$ cat config.mk
export PLATFORM = ihp-sg13g2
export DESIGN_NAME = ymbus_sched
export DESIGN_NICKNAME = d
export VERILOG_FILES = /design/src/rtl/ymbus_sched_pkg.sv /design/src/rtl/ymbus_fifo.sv /design/src/rtl/ymbus_sched.sv
export SDC_FILE = /design/constraint.sdc
export NUM_CORES = 1
export LEC_CHECK = 0
export BUFFER_PORTS_ARGS = -buffer_cell sg13g2_buf_4
export CAP_MARGIN = 20
export CORE_MARGIN = 35
export CORE_UTILIZATION = 50
export CTS_CLUSTER_SIZE = 5
export DETAILED_ROUTE_END_ITERATION = 16
export PLACE_DENSITY = 0.8
export SLEW_MARGIN = 20
export SYNTH_ARGS = -nofsm -noshare
export SYNTH_HDL_FRONTEND = slang
export SYNTH_SLANG_ARGS = --single-unit
$ cat constraint.sdc
create_clock -name clk -period 1.75 [get_ports clk]
set_clock_uncertainty 0.2 [all_clocks]
set_input_delay 0.175 -clock clk [delete_from_list [all_inputs] [get_ports clk]]
set_output_delay 0.175 -clock clk [all_outputs]
set_load 0.05 [all_outputs]
$ cat src/rtl/ymbus_sched_pkg.sv
// rtl/ymbus_sched_pkg.sv - shared types and constants for the YM/SAA write scheduler
package ymbus_sched_pkg;

  localparam logic [1:0] DEV_YM0  = 2'd0;
  localparam logic [1:0] DEV_YM1  = 2'd1;
  localparam logic [1:0] DEV_SAA  = 2'd2;
  localparam logic [1:0] DEV_RSVD = 2'd3;

  localparam int REC_W = 11;
  localparam int T_YM_AWAIT_DEF = 272;
  localparam int T_YM_DWAIT_DEF = 1328;
  localparam int T_SAA_WAIT_DEF = 8;

  typedef enum logic [1:0] {ST_IDLE, ST_SETUP, ST_STROBE, ST_HOLD} state_t;

  typedef struct packed {
    logic [1:0] dev;
    logic       a0;
    logic [7:0] data;
  } wreq_t;

endpackage

$ cat src/rtl/ymbus_fifo.sv
// rtl/ymbus_fifo.sv - show-ahead request queue; AW=0 collapses to a single holding register
module ymbus_fifo
  import ymbus_sched_pkg::*;
#(
  parameter int AW = 2
) (
  input  logic  clk,
  input  logic  rst,
  input  logic  push,
  input  logic  pop,
  input  wreq_t din,
  output wreq_t head,
  output logic  full,
  output logic  empty
);

  if (AW == 0) begin : g_reg
    logic  vld;
    wreq_t r;

    assign full  = vld;
    assign empty = !vld;
    assign head  = r;

    always_ff @(posedge clk) begin
      if (rst) begin
        vld <= 1'b0;
        r   <= '0;
      end else begin
        if (pop && vld)
          vld <= 1'b0;
        if (push && !vld) begin
          vld <= 1'b1;
          r   <= din;
        end
      end
    end
  end else begin : g_ring
    localparam int DEPTH = 1 << AW;
    wreq_t       mem [DEPTH];
    logic [AW:0] wr_ptr, rd_ptr;

    // Extra pointer bit distinguishes full from empty when the indices match.
    assign empty = (wr_ptr == rd_ptr);
    assign full  = (wr_ptr[AW] != rd_ptr[AW]) && (wr_ptr[AW-1:0] == rd_ptr[AW-1:0]);
    assign head  = mem[rd_ptr[AW-1:0]];

    always_ff @(posedge clk) begin
      if (push && !full)
        mem[wr_ptr[AW-1:0]] <= din;
    end

    always_ff @(posedge clk) begin
      if (rst) begin
        wr_ptr <= '0;
        rd_ptr <= '0;
      end else begin
        if (push && !full)
          wr_ptr <= wr_ptr + 1'b1;
        if (pop && !empty)
          rd_ptr <= rd_ptr + 1'b1;
      end
    end
  end

endmodule

$ cat src/rtl/ymbus_sched.sv
// rtl/ymbus_sched.sv - YM2203/SAA1099 local-bus write scheduler with recovery timing
// YMBUS_SCHED_FIFO_EN selects a 2^FIFO_AW queue; otherwise a single holding register.
module ymbus_sched
  import ymbus_sched_pkg::*;
#(
  parameter int FIFO_AW    = 2,
  parameter int T_SETUP    = 3,
  parameter int T_WR       = 12,
  parameter int T_HOLD     = 3,
  parameter int T_YM_AWAIT = T_YM_AWAIT_DEF,
  parameter int T_YM_DWAIT = T_YM_DWAIT_DEF,
  parameter int T_SAA_WAIT = T_SAA_WAIT_DEF
) (
  input  logic       clk,
  input  logic       rst,
  input  logic       req_valid,
  output logic       req_ready,
  input  logic [1:0] req_dev,
  input  logic       req_a0,
  input  logic [7:0] req_data,
  input  logic       bus_hold,
  output logic [7:0] d_out,
  output logic       d_oe,
  output logic       yma0,
  output logic       ymcs0_n,
  output logic       ymcs1_n,
  output logic       ymwr_n,
  output logic       saaa0,
  output logic       saacs_n,
  output logic       saawr_n,
  idle
);

`ifdef YMBUS_SCHED_FIFO_EN
  localparam bit FIFO_EN = 1'b1;
`else
  localparam bit FIFO_EN = 1'b0;
`endif

  wreq_t            head, cur;
  logic             full, empty, push, pop;
  logic             can_go, launch, discard, head_free, hold_done;
  logic             active, ym0_sel, ym1_sel, saa_sel, strobe;
  state_t           state;
  logic [7:0]       phase;
  logic [REC_W-1:0] rec [3];
  logic [REC_W-1:0] rec_load;

  assign req_ready = !full;
  assign push      = req_valid && !full;

  ymbus_fifo #(.AW(FIFO_EN ? FIFO_AW : 0)) u_fifo (
    .clk   (clk),
    .rst   (rst),
    .push  (push),
    .pop   (pop),
    .din   ('{dev: req_dev, a0: req_a0, data: req_data}),
    .head  (head),
    .full  (full),
    .empty (empty)
  );

  always_comb begin
    head_free = 1'b1;
    case (head.dev)
      DEV_YM0: head_free = (rec[0] == '0);
      DEV_YM1: head_free = (rec[1] == '0);
      DEV_SAA: head_free = (rec[2] == '0);
      default: head_free = 1'b1;
    endcase
  end

  assign can_go    = (state == ST_IDLE) && !empty && !bus_hold;
  assign discard   = can_go && (head.dev == DEV_RSVD);
  assign launch    = can_go && (head.dev != DEV_RSVD) && head_free;
  assign pop       = launch || discard;
  assign hold_done = (state == ST_HOLD) && (phase == 8'd0);
  assign rec_load  = (cur.dev == DEV_SAA) ? REC_W'(T_SAA_WAIT)
                   : (cur.a0 ? REC_W'(T_YM_DWAIT) : REC_W'(T_YM_AWAIT));

  always_ff @(posedge clk) begin
    if (rst) begin
      state <= ST_IDLE;
      phase <= 8'd0;
      cur   <= '0;
    end else begin
      case (state)
        ST_IDLE: if (launch) begin
          cur   <= head;
          phase <= 8'(T_SETUP - 1);
          state <= ST_SETUP;
        end
        ST_SETUP: if (phase == 8'd0) begin
          phase <= 8'(T_WR - 1);
          state <= ST_STROBE;
        end else phase <= phase - 8'd1;
        ST_STROBE: if (phase == 8'd0) begin
          phase <= 8'(T_HOLD - 1);
          state <= ST_HOLD;
        end else phase <= phase - 8'd1;
        default: if (phase == 8'd0) state <= ST_IDLE;
          else phase <= phase - 8'd1;
      endcase
    end
  end

  // Recovery reloads on the HOLD exit edge and otherwise runs down freely.
  always_ff @(posedge clk) begin
    for (int i = 0; i < 3; i++) begin
      if (rst)
        rec[i] <= '0;
      else if (hold_done && (cur.dev == 2'(i)))
        rec[i] <= rec_load;
      else if (rec[i] != '0)
        rec[i] <= rec[i] - 1'b1;
    end
  end

  assign active  = (state != ST_IDLE);
  assign strobe  = (state == ST_STROBE);
  assign ym0_sel = active && (cur.dev == DEV_YM0);
  assign ym1_sel = active && (cur.dev == DEV_YM1);
  assign saa_sel = active && (cur.dev == DEV_SAA);

  // Pins are a registered copy of the phase state, one cycle behind it.
  always_ff @(posedge clk) begin
    if (rst) begin
      ymcs0_n <= 1'b1;
      ymcs1_n <= 1'b1;
      saacs_n <= 1'b1;
      ymwr_n  <= 1'b1;
      saawr_n <= 1'b1;
      d_oe    <= 1'b0;
      d_out   <= 8'h00;
      yma0    <= 1'b0;
      saaa0   <= 1'b0;
    end else begin
      ymcs0_n <= !ym0_sel;
      ymcs1_n <= !ym1_sel;
      saacs_n <= !saa_sel;
      ymwr_n  <= !((ym0_sel || ym1_sel) && strobe);
      saawr_n <= !(saa_sel && strobe);
      d_oe    <= active;
      if (active)
        d_out <= cur.data;
      if (ym0_sel || ym1_sel)
        yma0 <= cur.a0;
      if (saa_sel)
        saaa0 <= cur.a0;
    end
  end

  assign idle = empty && (state == ST_IDLE) &&
                (rec[0] == '0) && (rec[1] == '0) && (rec[2] == '0);

endmodule

Word-level counts from Yosys, hierarchy flattened
Memories as Yosys holds them, arrays and structs flattened.
Index checks and enable logic that the tools add are counted.
Storage, ports and cells
  register bits: 49
  bits in writable memories: 33
  output and inout port bits: 18
  logic and storage cells: 132
  memories: 1
Operators by class
  add/sub/neg operators: 4
  equal/unequal tests: 13
  muxes and demuxes: 44
  bitwise operators: 6
  reduce and logical (&&, ||, !) cells: 46
Memories
  rec: words 3, bits a word 11, rd ports 3, clocked after Yosys merged registers in 0, write ports 3, line ymbus_sched.sv:46  | logic [REC_W-1:0] rec [3];
Operator list (number)
  $mux 11: 8
  $logic_not 11->1: 3
  $reduce_bool 11->1: 3
  $sub 11x1->11 const B: 3
  $mux 8: 4
  $mux 1: 25
  $pmux 8 s3: 1
  $logic_and 1x1->1: 21
  $eq 2x2->1 const B: 5
  $logic_not 8->1: 1
  $mux 2: 4
  $sub 8x1->8 const B: 1
  $logic_not 1->1: 7
  $eq 2x1->1 const B: 3
  $logic_not 2->1: 3
  $ne 2x2->1 const B: 3
  $or 1x1->1: 6
  $pmux 2 s3: 1
  $reduce_bool 2->1: 3
  $ne 4x2->1 const B: 1
  $reduce_and 2->1: 2
  $reduce_and 4->1: 1
  $pmux 1 s3: 1
  $logic_or 1x1->1: 2
  $ne 2x1->1 const B: 1

Depth between registers and ports, before layout
Gate-level depths: netlist of run 1.
  depth in word-level cells: 9
  depth in mapped cells: 7

Cells and area by module
A second synthesis of run 1 with hierarchy kept.
Second synthesis, totals
  cells, all modules: 427
  area total of the unflattened synthesis: 7535.2 um^2
By module, submodules not included
  ymbus_sched: instances 1, cells an instance 373, area an instance 6455.6 um^2, sequential area each 3429.2 um^2
  ymbus_fifo: instances 1, cells an instance 54, area an instance 1079.6 um^2, sequential area each 587.9 um^2

Worst setup path after synthesis of run 1
No wires, ideal clock.
  kind: flip-flop to output port
  start: memory rec[1][1]
  end: output port idle
  arrival time: 1.213 ns
  required time: 1.375 ns
  path slack: 0.162 ns
  stages on the path, launching flop included: 6
  cells stage by stage: dfrbpq_1 nor4_2 and4_1 buf_1 nand4_1 nor2_1
RTL lines
  from (decl): line ymbus_sched.sv:46
  to (decl): line ymbus_sched.sv:31  | idle

==> run summary, run 1 <==
Setup WS post-layout: 67.52 ps
Tot GR Track Use: 4.939%
sequential area share after synthesis: 54.52%
hold crit path type: register to register
status: finished, violations left
Final Max Tran Viols: 0
WHS Path Cells: 1
failing checks: fanout limit
most common cell after layout, fill and taps aside: tiehi
DRC: 0
Setup crit end kind: primary output
Final min period: 1682 ps
CORE AREA: 14170 um^2
vias in the first global route: 3447
FF+latch count, synth: 82
fin area: 9433 um^2
Reg-to-Reg Start: rec[0][0]$_SDFFCE_PN0P_
worst reg2reg path endpoint: cur[5]$_SDFFE_PP0P_
Crit Path Class: register to primary output
global-route wire length before repair: 21.08 mm
Distinct cells, synth: 33
ant diodes: 0
gr busiest metal: Metal2
initial antenna violation count: 0
TAP cells: 0
CP max stage delay: 240 ps
share of cells above drive strength 1: 10.38%
Buf/Inv on CP: 2
routability cong.: 0.4719
slowest cell on the critical path: or4_1
final wirelength: 13.27 mm
Hold Vio Cnt, Final: 0
Max Cap Viol: 0
hold path startpoint: rec[2][10]$_SDFFCE_PN0P_
Metal2 Usage GRT: 12.75%
Metal4 Track Usage GR: 0%
Die Wd: 191.4 um
Vias: 3454
worst slew pin tran: 284.6 ps
dpl ws: 170.6 ps
Via density: 5.518
Worst-Skew Late Latency: 330 ps
# H-tree levels: 4
Tcrit/Tclk final: 96.14%
most frequent cells in the layout: tiehi, dfrbpq_1, nand2_1, buf_1, a21oi_1
Routed Antenna Nets: 0
total power: 6.125 mW
Worst R2R Setup Slack: 100 ps
DR WL/cell: 21.19 um
Leak: 352.8 nW
GRT Metal3 Usage: 7.549%
max-fanout violation count: 1
hold endpoint: rec[2][10]$_SDFFCE_PN0P_
num rows: 31
chip height: 191.4 um
# clock sinks: 82
DP Area: 8506 um^2
Filler cells: 679
mapped cell area: 7368 um^2
Syn. warnings: 1
Post-Route Setup TNS: 0 ps
Pwr Density: 649.3 nW/um^2
net count reported at finish: 629
fmax: 594.4 MHz
Area growth syn-to-layout: 28.02%
largest net degree at the start of global routing: 17
Ports: 33
CP Launch Type: register
clock tree buffer depth: 2
Initial Util: 51.98%
Root Buffer: buf_4
GRT overflow: 0
post-synthesis cell count: 434
clock-pin slew on the worst setup and hold paths: 30 ps
data required time of the worst path: 1370 ps
RSZ-0062 raised after global routing: yes
# port buffers: 32
syn_area_per_cell: 16.98 um^2
Top Family by Delay on Critical Path: simple AND/OR/NAND/NOR gates
crit-path cells: or4_1, buf_1, or4_1, nor2_2, buf_8
die footprint: 36630 um^2
Reg2Reg Depth: 9
TritonCTS clock tree: done
CP arrival: 1310 ps
CTS Buf Count: 17
CP Max Fanout: 7
setup violators final: 0
Peak VDD IR: 8.940 mV
first-pass detailed-route iteration total: 4
1st-iter DRT viols: 250
CP most frequent cell: or4_1
worst rel slew slack: 88.65%
Detailed Place HPWL: 10.11 mm
==> registers in the layout, summed over array words and instances (netlist names) <==
register and flops:
saacs_n 1, yma0 1, ymcs0_n 1, phase 8, rec 33, saaa0 1
cur 11, ymcs1_n 1, d_out 8, u_fifo.head 11, saawr_n 1, state 2
ymwr_n 1, u_fifo.full 1, d_oe 1
==> final cells by class <==
| type | count | area (um^2) | area share, % |
|---|---|---|---|
| Clock inverter | 14 | 76.20 | 0.8078 |
| Inverter | 12 | 65.32 | 0.6924 |
| Sequential cell | 82 | 4023 | 42.64 |
| Multi-Input combinational cell | 319 | 3124 | 33.12 |
| Clock buffer | 17 | 391.9 | 4.155 |
| Timing Repair Buffer | 100 | 1158 | 12.27 |
| Tie cell | 82 | 595.1 | 6.309 |
==> metal layers <==
layer | part of all wire (%) | up-vias | wire, um
Metal1 | - | 1846 | -
Metal5 | 0.36 | - | 48
Metal3 | 42 | 76 | 5549
Metal2 | 55 | 1527 | 7267
Metal4 | 3.0 | 5 | 399
==> report_power, final <==
part / total [mW] / internal [mW] / switching, mW
combinational: 1.76 / 0.790 / 0.970
clock: 1.21 / 0.713 / 0.493
sequential: 3.16 / 2.97 / 0.186
==> cells by family after synthesis <==
| family | after synthesis | synth area share, % |
|---|---|---|
| flops | 82 | 54.52 |
| mux | 12 | 2.980 |
| xor+xnor | 14 | 2.758 |
| buf+inv | 32 | 3.201 |
| simple gates | 214 | 26.45 |
| compound gates | 79 | 9.997 |
| other cells | 1 | 0.09850 |
==> per-stage QoR <==
stage | std cells | hold slack [ps] | utilization, %
6_report | 626 | 88.30 | 66.55
5_1_grt | 626 | 104.2 | 66.55
3_3_place_gp | 560 | 69.68 | 60.01
3_5_place_dp | 560 | 86.43 | 60.01
4_1_cts | 622 | 96.41 | 66.27
2_1_floorplan | 515 | 56.60 | -
==> timing repair <==
item	4_1_cts	5_1_grt
resized for setup	6	4
hold endpoints to repair	17	0
endpoints found under the setup margin	1	14
hold buffers	19	0
pin swaps	7	4
setup buffers	12	6
==> cell usage after synthesis (all sizes together) <==
master	instances	area, um^2
a21o	3	39.92
nand2	55	399.2
dfrbpq	82	4017
nand2b	16	145.2
and3	3	38.10
or3	3	38.10
a221oi	1	14.52
a21oi	46	417.3
inv	12	65.32
nand4	4	43.55
xor2	2	29.03
nand3	9	81.65
a22oi	1	10.85
nor2	34	246.8
o21ai	28	254.0
and2	5	45.36
nor4	13	185.1
buf	20	170.6
or2	6	54.43
or4	7	101.6
tiehi	1	7.258
and4	3	43.55
nor2b	32	290.3
nand3b	5	63.50
xnor2	12	174.2
nor3	19	172.4
mux2	12	219.5
==> worst max-delay path by stage <==
stage / from / endpoint / slack [ps] / depth (start not counted)
after floorplan: rec[1][1]$_SDFFCE_PN0P_ / idle / 160 / 5
after global routing: rec[0][0]$_SDFFCE_PN0P_ / idle / -70 / 6
final: rec[2][0]$_SDFFCE_PN0P_ / idle / 70 / 5
after global placement: rec[2][4]$_SDFFCE_PN0P_ / cur[5]$_SDFFE_PP0P_ / 200 / 6
after detailed placement: rec[1][5]$_DFFE_PP_ / phase[6]$_SDFFE_PP0P_ / 170 / 6
after CTS: rec[0][0]$_SDFFCE_PN0P_ / idle / 4 / 6
Note: power is estimated with default switching activity, not from simulation.
==> inputs of run 2 (changes only) <==
- SYNTH_HIERARCHICAL: default -> 1
==> run 2 against run 1 <==
Against the previous run: the flow still finishes with violations (fanout limit); flip-flop and latch count did not move; routed wire length fell by 5.9%; maximum frequency fell by 0.93%; worst hold slack got worse by 58 ps; clock-buffer cell count did not move; worst setup slack got worse by 16 ps; via count fell by 5.1%.
==> run summary, run 2 <==
worst reg2reg path endpoint: phase[0]$_SDFFE_PP0P_
Peak VDD IR: 9.715 mV
ant diodes: 0
post-synthesis cell count: 427
worst rel slew slack: 87.57%
RSZ-0062 raised after global routing: yes
Worst R2R Setup Slack: 120 ps
Area growth syn-to-layout: 25.50%
share of cells above drive strength 1: 11.86%
CORE AREA: 14340 um^2
Distinct cells, synth: 33
hold path startpoint: bus_hold
worst slew pin tran: 311.7 ps
CP arrival: 1320 ps
setup violators final: 0
TritonCTS clock tree: done
DR WL/cell: 20.56 um
crit-path cells: nor4_2, and3_1, buf_8, nand4_1, nor2_2, buf_8
Detailed Place HPWL: 9.386 mm
Tot GR Track Use: 4.536%
Root Buffer: buf_4
Leak: 360.8 nW
Vias: 3277
1st-iter DRT viols: 178
most frequent cells in the layout: tiehi, dfrbpq_1, nor2b_1, buf_1, nand2_1
global-route wire length before repair: 19.55 mm
Largest register FFs: 33
Via density: 5.399
failing checks: fanout limit
sequential area share after synthesis: 53.31%
Reg2Reg Depth: 7
first-pass detailed-route iteration total: 4
Ports: 33
fin area: 9457 um^2
Final Max Tran Viols: 0
Tcrit/Tclk final: 97.05%
Initial Util: 52.54%
fmax: 588.8 MHz
Pwr Density: 636.6 nW/um^2
CTS Buf Count: 17
most common cell in the netlist: dfrbpq_1
mapped cell area: 7535 um^2
top cells by area, synth: dfrbpq_1, nor2b_1, mux2_1
Setup crit end kind: primary output
final core occ: 65.93%
Max Cap Viol: 0
Die Wd: 192.8 um
DRC: 0
status: finished, violations left
syn_area_per_cell: 17.65 um^2
WHS Path Cells: 5
vias in the first global route: 3280
routability cong.: 0.4994
CP Launch Type: register
most common cell after layout, fill and taps aside: tiehi
Reg-to-Reg Start: rec[2][1]$_SDFFCE_PN0P_
post-synth top area cell: dfrbpq_1
TAP cells: 0
Final min period: 1698 ps
initial antenna violation count: 0
Syn. warnings: 4
DP Area: 8577 um^2
Hold Vio Cnt, Final: 0
Worst-Skew Late Latency: 330 ps
hold endpoint: u_fifo/full$_SDFFE_PP0P_
# port buffers: 32
FF+latch count, synth: 82
chip height: 192.8 um
Yosys top cell area share: 53.31%
Routed Antenna Nets: 0
hold crit path type: input pin to register
# clock sinks: 82
num rows: 31
CP Max Fanout: 4
largest reg by FF count: rec
Post-synth top cells: dfrbpq_1, nor2b_1, nand2_1, a21oi_1, nor2_1
CP max stage delay: 210 ps
# H-tree levels: 4
largest net degree at the start of global routing: 17
die footprint: 37160 um^2
GRT overflow: 0
Synth Flop Type: dfrbpq_1
max-fanout violation count: 1
clock-pin slew on the worst setup and hold paths: 30 ps
CP most frequent cell: buf_8
clock tree buffer depth: 2
Crit Path Class: register to primary output
slowest cell on the critical path: dfrbpq_1
final wirelength: 12.48 mm
data required time of the worst path: 1370 ps
net count reported at finish: 610
==> run 2: metrics by stage <==
step                      setup TNS, ps  power (mW)  hold slack, ps  worst slack [ps]  std cells
final                                 0       6.020           30.36             51.68        607
after global routing             -81.84       6.312           11.02            -81.84        607
after CTS                             0       5.928           27.13             2.705        595
after detailed placement              0       4.627           75.40             150.5        545
after global placement                0       4.575           66.10             189.5        545
after floorplan                       0       4.322           55.61             206.0        507
==> run 2: cell type report <==
cell class | instances | area (um^2)
fillers | 697 | 4886
flip-flops and latches | 82 | 4024
multi-input cells | 310 | 3241
repair buffers | 89 | 1058
tie cells | 82 | 595.1
clock buffers | 17 | 391.9
clock inverters | 14 | 76.20
inverters | 13 | 70.76
==> run 2: timing repair <==
item | 4_1_cts | 5_1_grt
setup buffers | 7 | 12
pin swaps | 8 | 8
endpoints found under the hold margin | 22 | 0
gates resized for setup | 6 | 7
hold buffers | 13 | 0
setup endpoints to repair | 1 | 10
==> run 2: worst max-delay path by stage <==
stage	from	endpoint
5_1_grt	rec[0][3]$_DFFE_PP_	idle
3_3_place_gp	rec[2][4]$_SDFFCE_PN0P_	cur[0]$_SDFFE_PP0P_
3_5_place_dp	phase[0]$_SDFFE_PP0P_	rec[1][1]$_SDFFCE_PN0P_
6_report	rec[1][5]$_DFFE_PP_	idle
4_1_cts	rec[1][3]$_DFFE_PP_	idle
2_1_floorplan	state[0]$_SDFFE_PP0P_	idle
==> run 2: power by group <==
group	switching [mW]	internal, mW
clock network	0.489	0.713
logic	0.899	0.785
registers	0.188	2.94
==> run 2: kinds of logic after synthesis <==
kind of cell / after synthesis / synth area share, %
AO/OA/AOI/OAI: 65 / 8.283
XOR/XNOR: 13 / 2.504
buffers and inverters: 33 / 3.780
flip-flops: 82 / 53.31
multiplexers: 25 / 6.092
other: 2 / 0.1926
AND/OR/NAND/NOR: 207 / 25.84
==> run 2: critical path: cells and delay by family (launching register included) <==
kind                   cells  cell delay [ps]
AND/OR/NAND/NOR            4              580
flip-flops                 1              210
buffers and inverters      2              190
==> run 2: layer usage <==
metal   routed length [um]  GRT usage (%)
Metal2                6658          11.05
Metal3                5473          7.365
Metal4                 349         0.1183
Metal5                   0              0
==> inputs of run 3 (changes only) <==
- MAX_ROUTING_LAYER: default -> Metal4
==> run 3 against run 2 <==
Against the previous run: the flow still finishes with violations (fanout limit); combinational power barely moved; flip-flop and latch count did not move; global-route usage is 1.7 points higher; worst hold slack improved by 1.2 ps; clock power barely moved; final cell count increased by 0.33%; register-to-register slack worse by 30 ps; routed wire length increased by 1.1%; maximum frequency down 0.18%.
==> run summary, run 3 (synthesis results as in run 2) <==
vias in the first global route: 3309
CP arrival: 1330 ps
Tcrit/Tclk final: 97.22%
Reg area: 4030 um^2
fmax: 587.8 MHz
CP max stage delay: 210 ps
Setup crit end kind: primary output
worst rel slew slack: 87.57%
GRT overflow: 0
RSZ-0062 raised after global routing: yes
max-fanout violation count: 1
first-pass detailed-route iteration total: 5
Via density: 5.443
CP Max Fanout: 5
Largest register FFs: 33
clock tree buffer depth: 2
Filler cells: 693
data required time of the worst path: 1370 ps
most frequent cells in the layout: tiehi, dfrbpq_1, nor2b_1, buf_1, nand2_1
final core occ: 66.07%
Root Buffer: buf_4
largest net degree at the start of global routing: 17
# H-tree levels: 4
net count reported at finish: 612
Peak VDD IR: 9.710 mV
Vias: 3315
die footprint: 37160 um^2
chip height: 192.8 um
Worst-Skew Late Latency: 330 ps
Crit Path Class: register to primary output
most common cell after layout, fill and taps aside: tiehi
CP Launch Type: register
largest reg by FF count: rec
failing checks: fanout limit
Ports: 33
CP most frequent cell: buf_8
Die Wd: 192.8 um
# port buffers: 32
DRC: 0
CORE AREA: 14340 um^2
Final min period: 1701 ps
Hold Vio Cnt, Final: 0
Initial Util: 52.54%
Area growth syn-to-layout: 25.76%
final wirelength: 12.62 mm
status: finished, violations left
DR WL/cell: 20.72 um
Pwr Density: 638.9 nW/um^2
placed insts: 545
DP Area: 8577 um^2
ant diodes: 0
1st-iter DRT viols: 185
share of cells above drive strength 1: 12.32%
fin area: 9477 um^2
clock-pin slew on the worst setup and hold paths: 30 ps
TritonCTS clock tree: done
routability cong.: 0.6165
Tot GR Track Use: 6.272%
Final Max Tran Viols: 0
fin cells: 609
global-route wire length before repair: 19.60 mm
worst slew pin tran: 311.6 ps
hold crit path type: input pin to register
TAP cells: 0
Routed Antenna Nets: 0
num rows: 31
area of the multi-input gates: 3241 um^2
slowest cell on the critical path: dfrbpq_2
final hold slack: 31.59 ps
# clock sinks: 82
Detailed Place HPWL: 9.386 mm
CTS Buf Count: 17
Max Cap Viol: 0
setup violators final: 0
crit-path cells: nor4_2, and3_1, buf_8, nand4_1, nor2_2, buf_8
Leak: 360.5 nW
initial antenna violation count: 0
[run 3: cell count changes in the layout (fill, tap and decap cells not counted), sizes merged]
| cell | before | now |
|---|---|---|
| buf | 93 | 95 |
[run 3: final timing paths]
check,from,endpoint,cells past startpoint,slack [ps]
min,bus_hold,u_fifo/full$_SDFFE_PP0P_,5,30
min reg2reg,rec[2][10]$_SDFFCE_PN0P_,rec[2][10]$_SDFFCE_PN0P_,2,90
max,rec[0][0]$_SDFFCE_PN0P_,idle,6,50
max reg2reg,rec[2][1]$_SDFFCE_PN0P_,cur[0]$_SDFFE_PP0P_,7,90
[run 3: metrics by stage]
stage	setup slack, ps	setup TNS, ps	power, mW
floorplan	206.0	0	4.322
global placement	189.5	0	4.575
detailed placement	150.5	0	4.627
CTS	2.705	0	5.928
global route	-81.70	-81.70	6.346
finish	48.66	0	6.055
[run 3: power breakdown]
| group | switching, mW | internal (mW) |
|---|---|---|
| Combinational | 0.911 | 0.801 |
| Clock | 0.489 | 0.712 |
| Sequential | 0.191 | 2.95 |
| Total | 1.59 | 4.46 |
[run 3: cell type report]
type	instances	area share [%]
Multi-Input combinational cell	310	34.19
Clock inverter	14	0.8041
Tie cell	82	6.280
Sequential cell	82	42.52
Timing Repair Buffer	91	11.32
Clock buffer	17	4.136
Inverter	13	0.7467
[run 3: layer usage]
layer   routed length [um]  share of wire [%]  global-route usage, %  up-vias
Metal5                   0                  0                      -        -
Metal4                 351                2.8                 0.1538        0
Metal3                5518                 44                  7.383       78
Metal2                6750                 53                  10.99     1440
Metal1                   -                  -                      -     1797
[run 3: worst max-delay path, delay by kind of cell, from the launching register on]
kind / cells / cell delay (ps)
AND/OR/NAND/NOR: 4 / 590
buffers and inverters: 2 / 190
flip-flops: 1 / 210
[run 3: timing repair]
action | CTS | global route
resized for setup | 6 | 10
setup buffers | 7 | 14
setup endpoints to repair | 1 | 8
hold buffers | 13 | 0
pin swaps | 8 | 8
endpoints found under the hold margin | 22 | 0
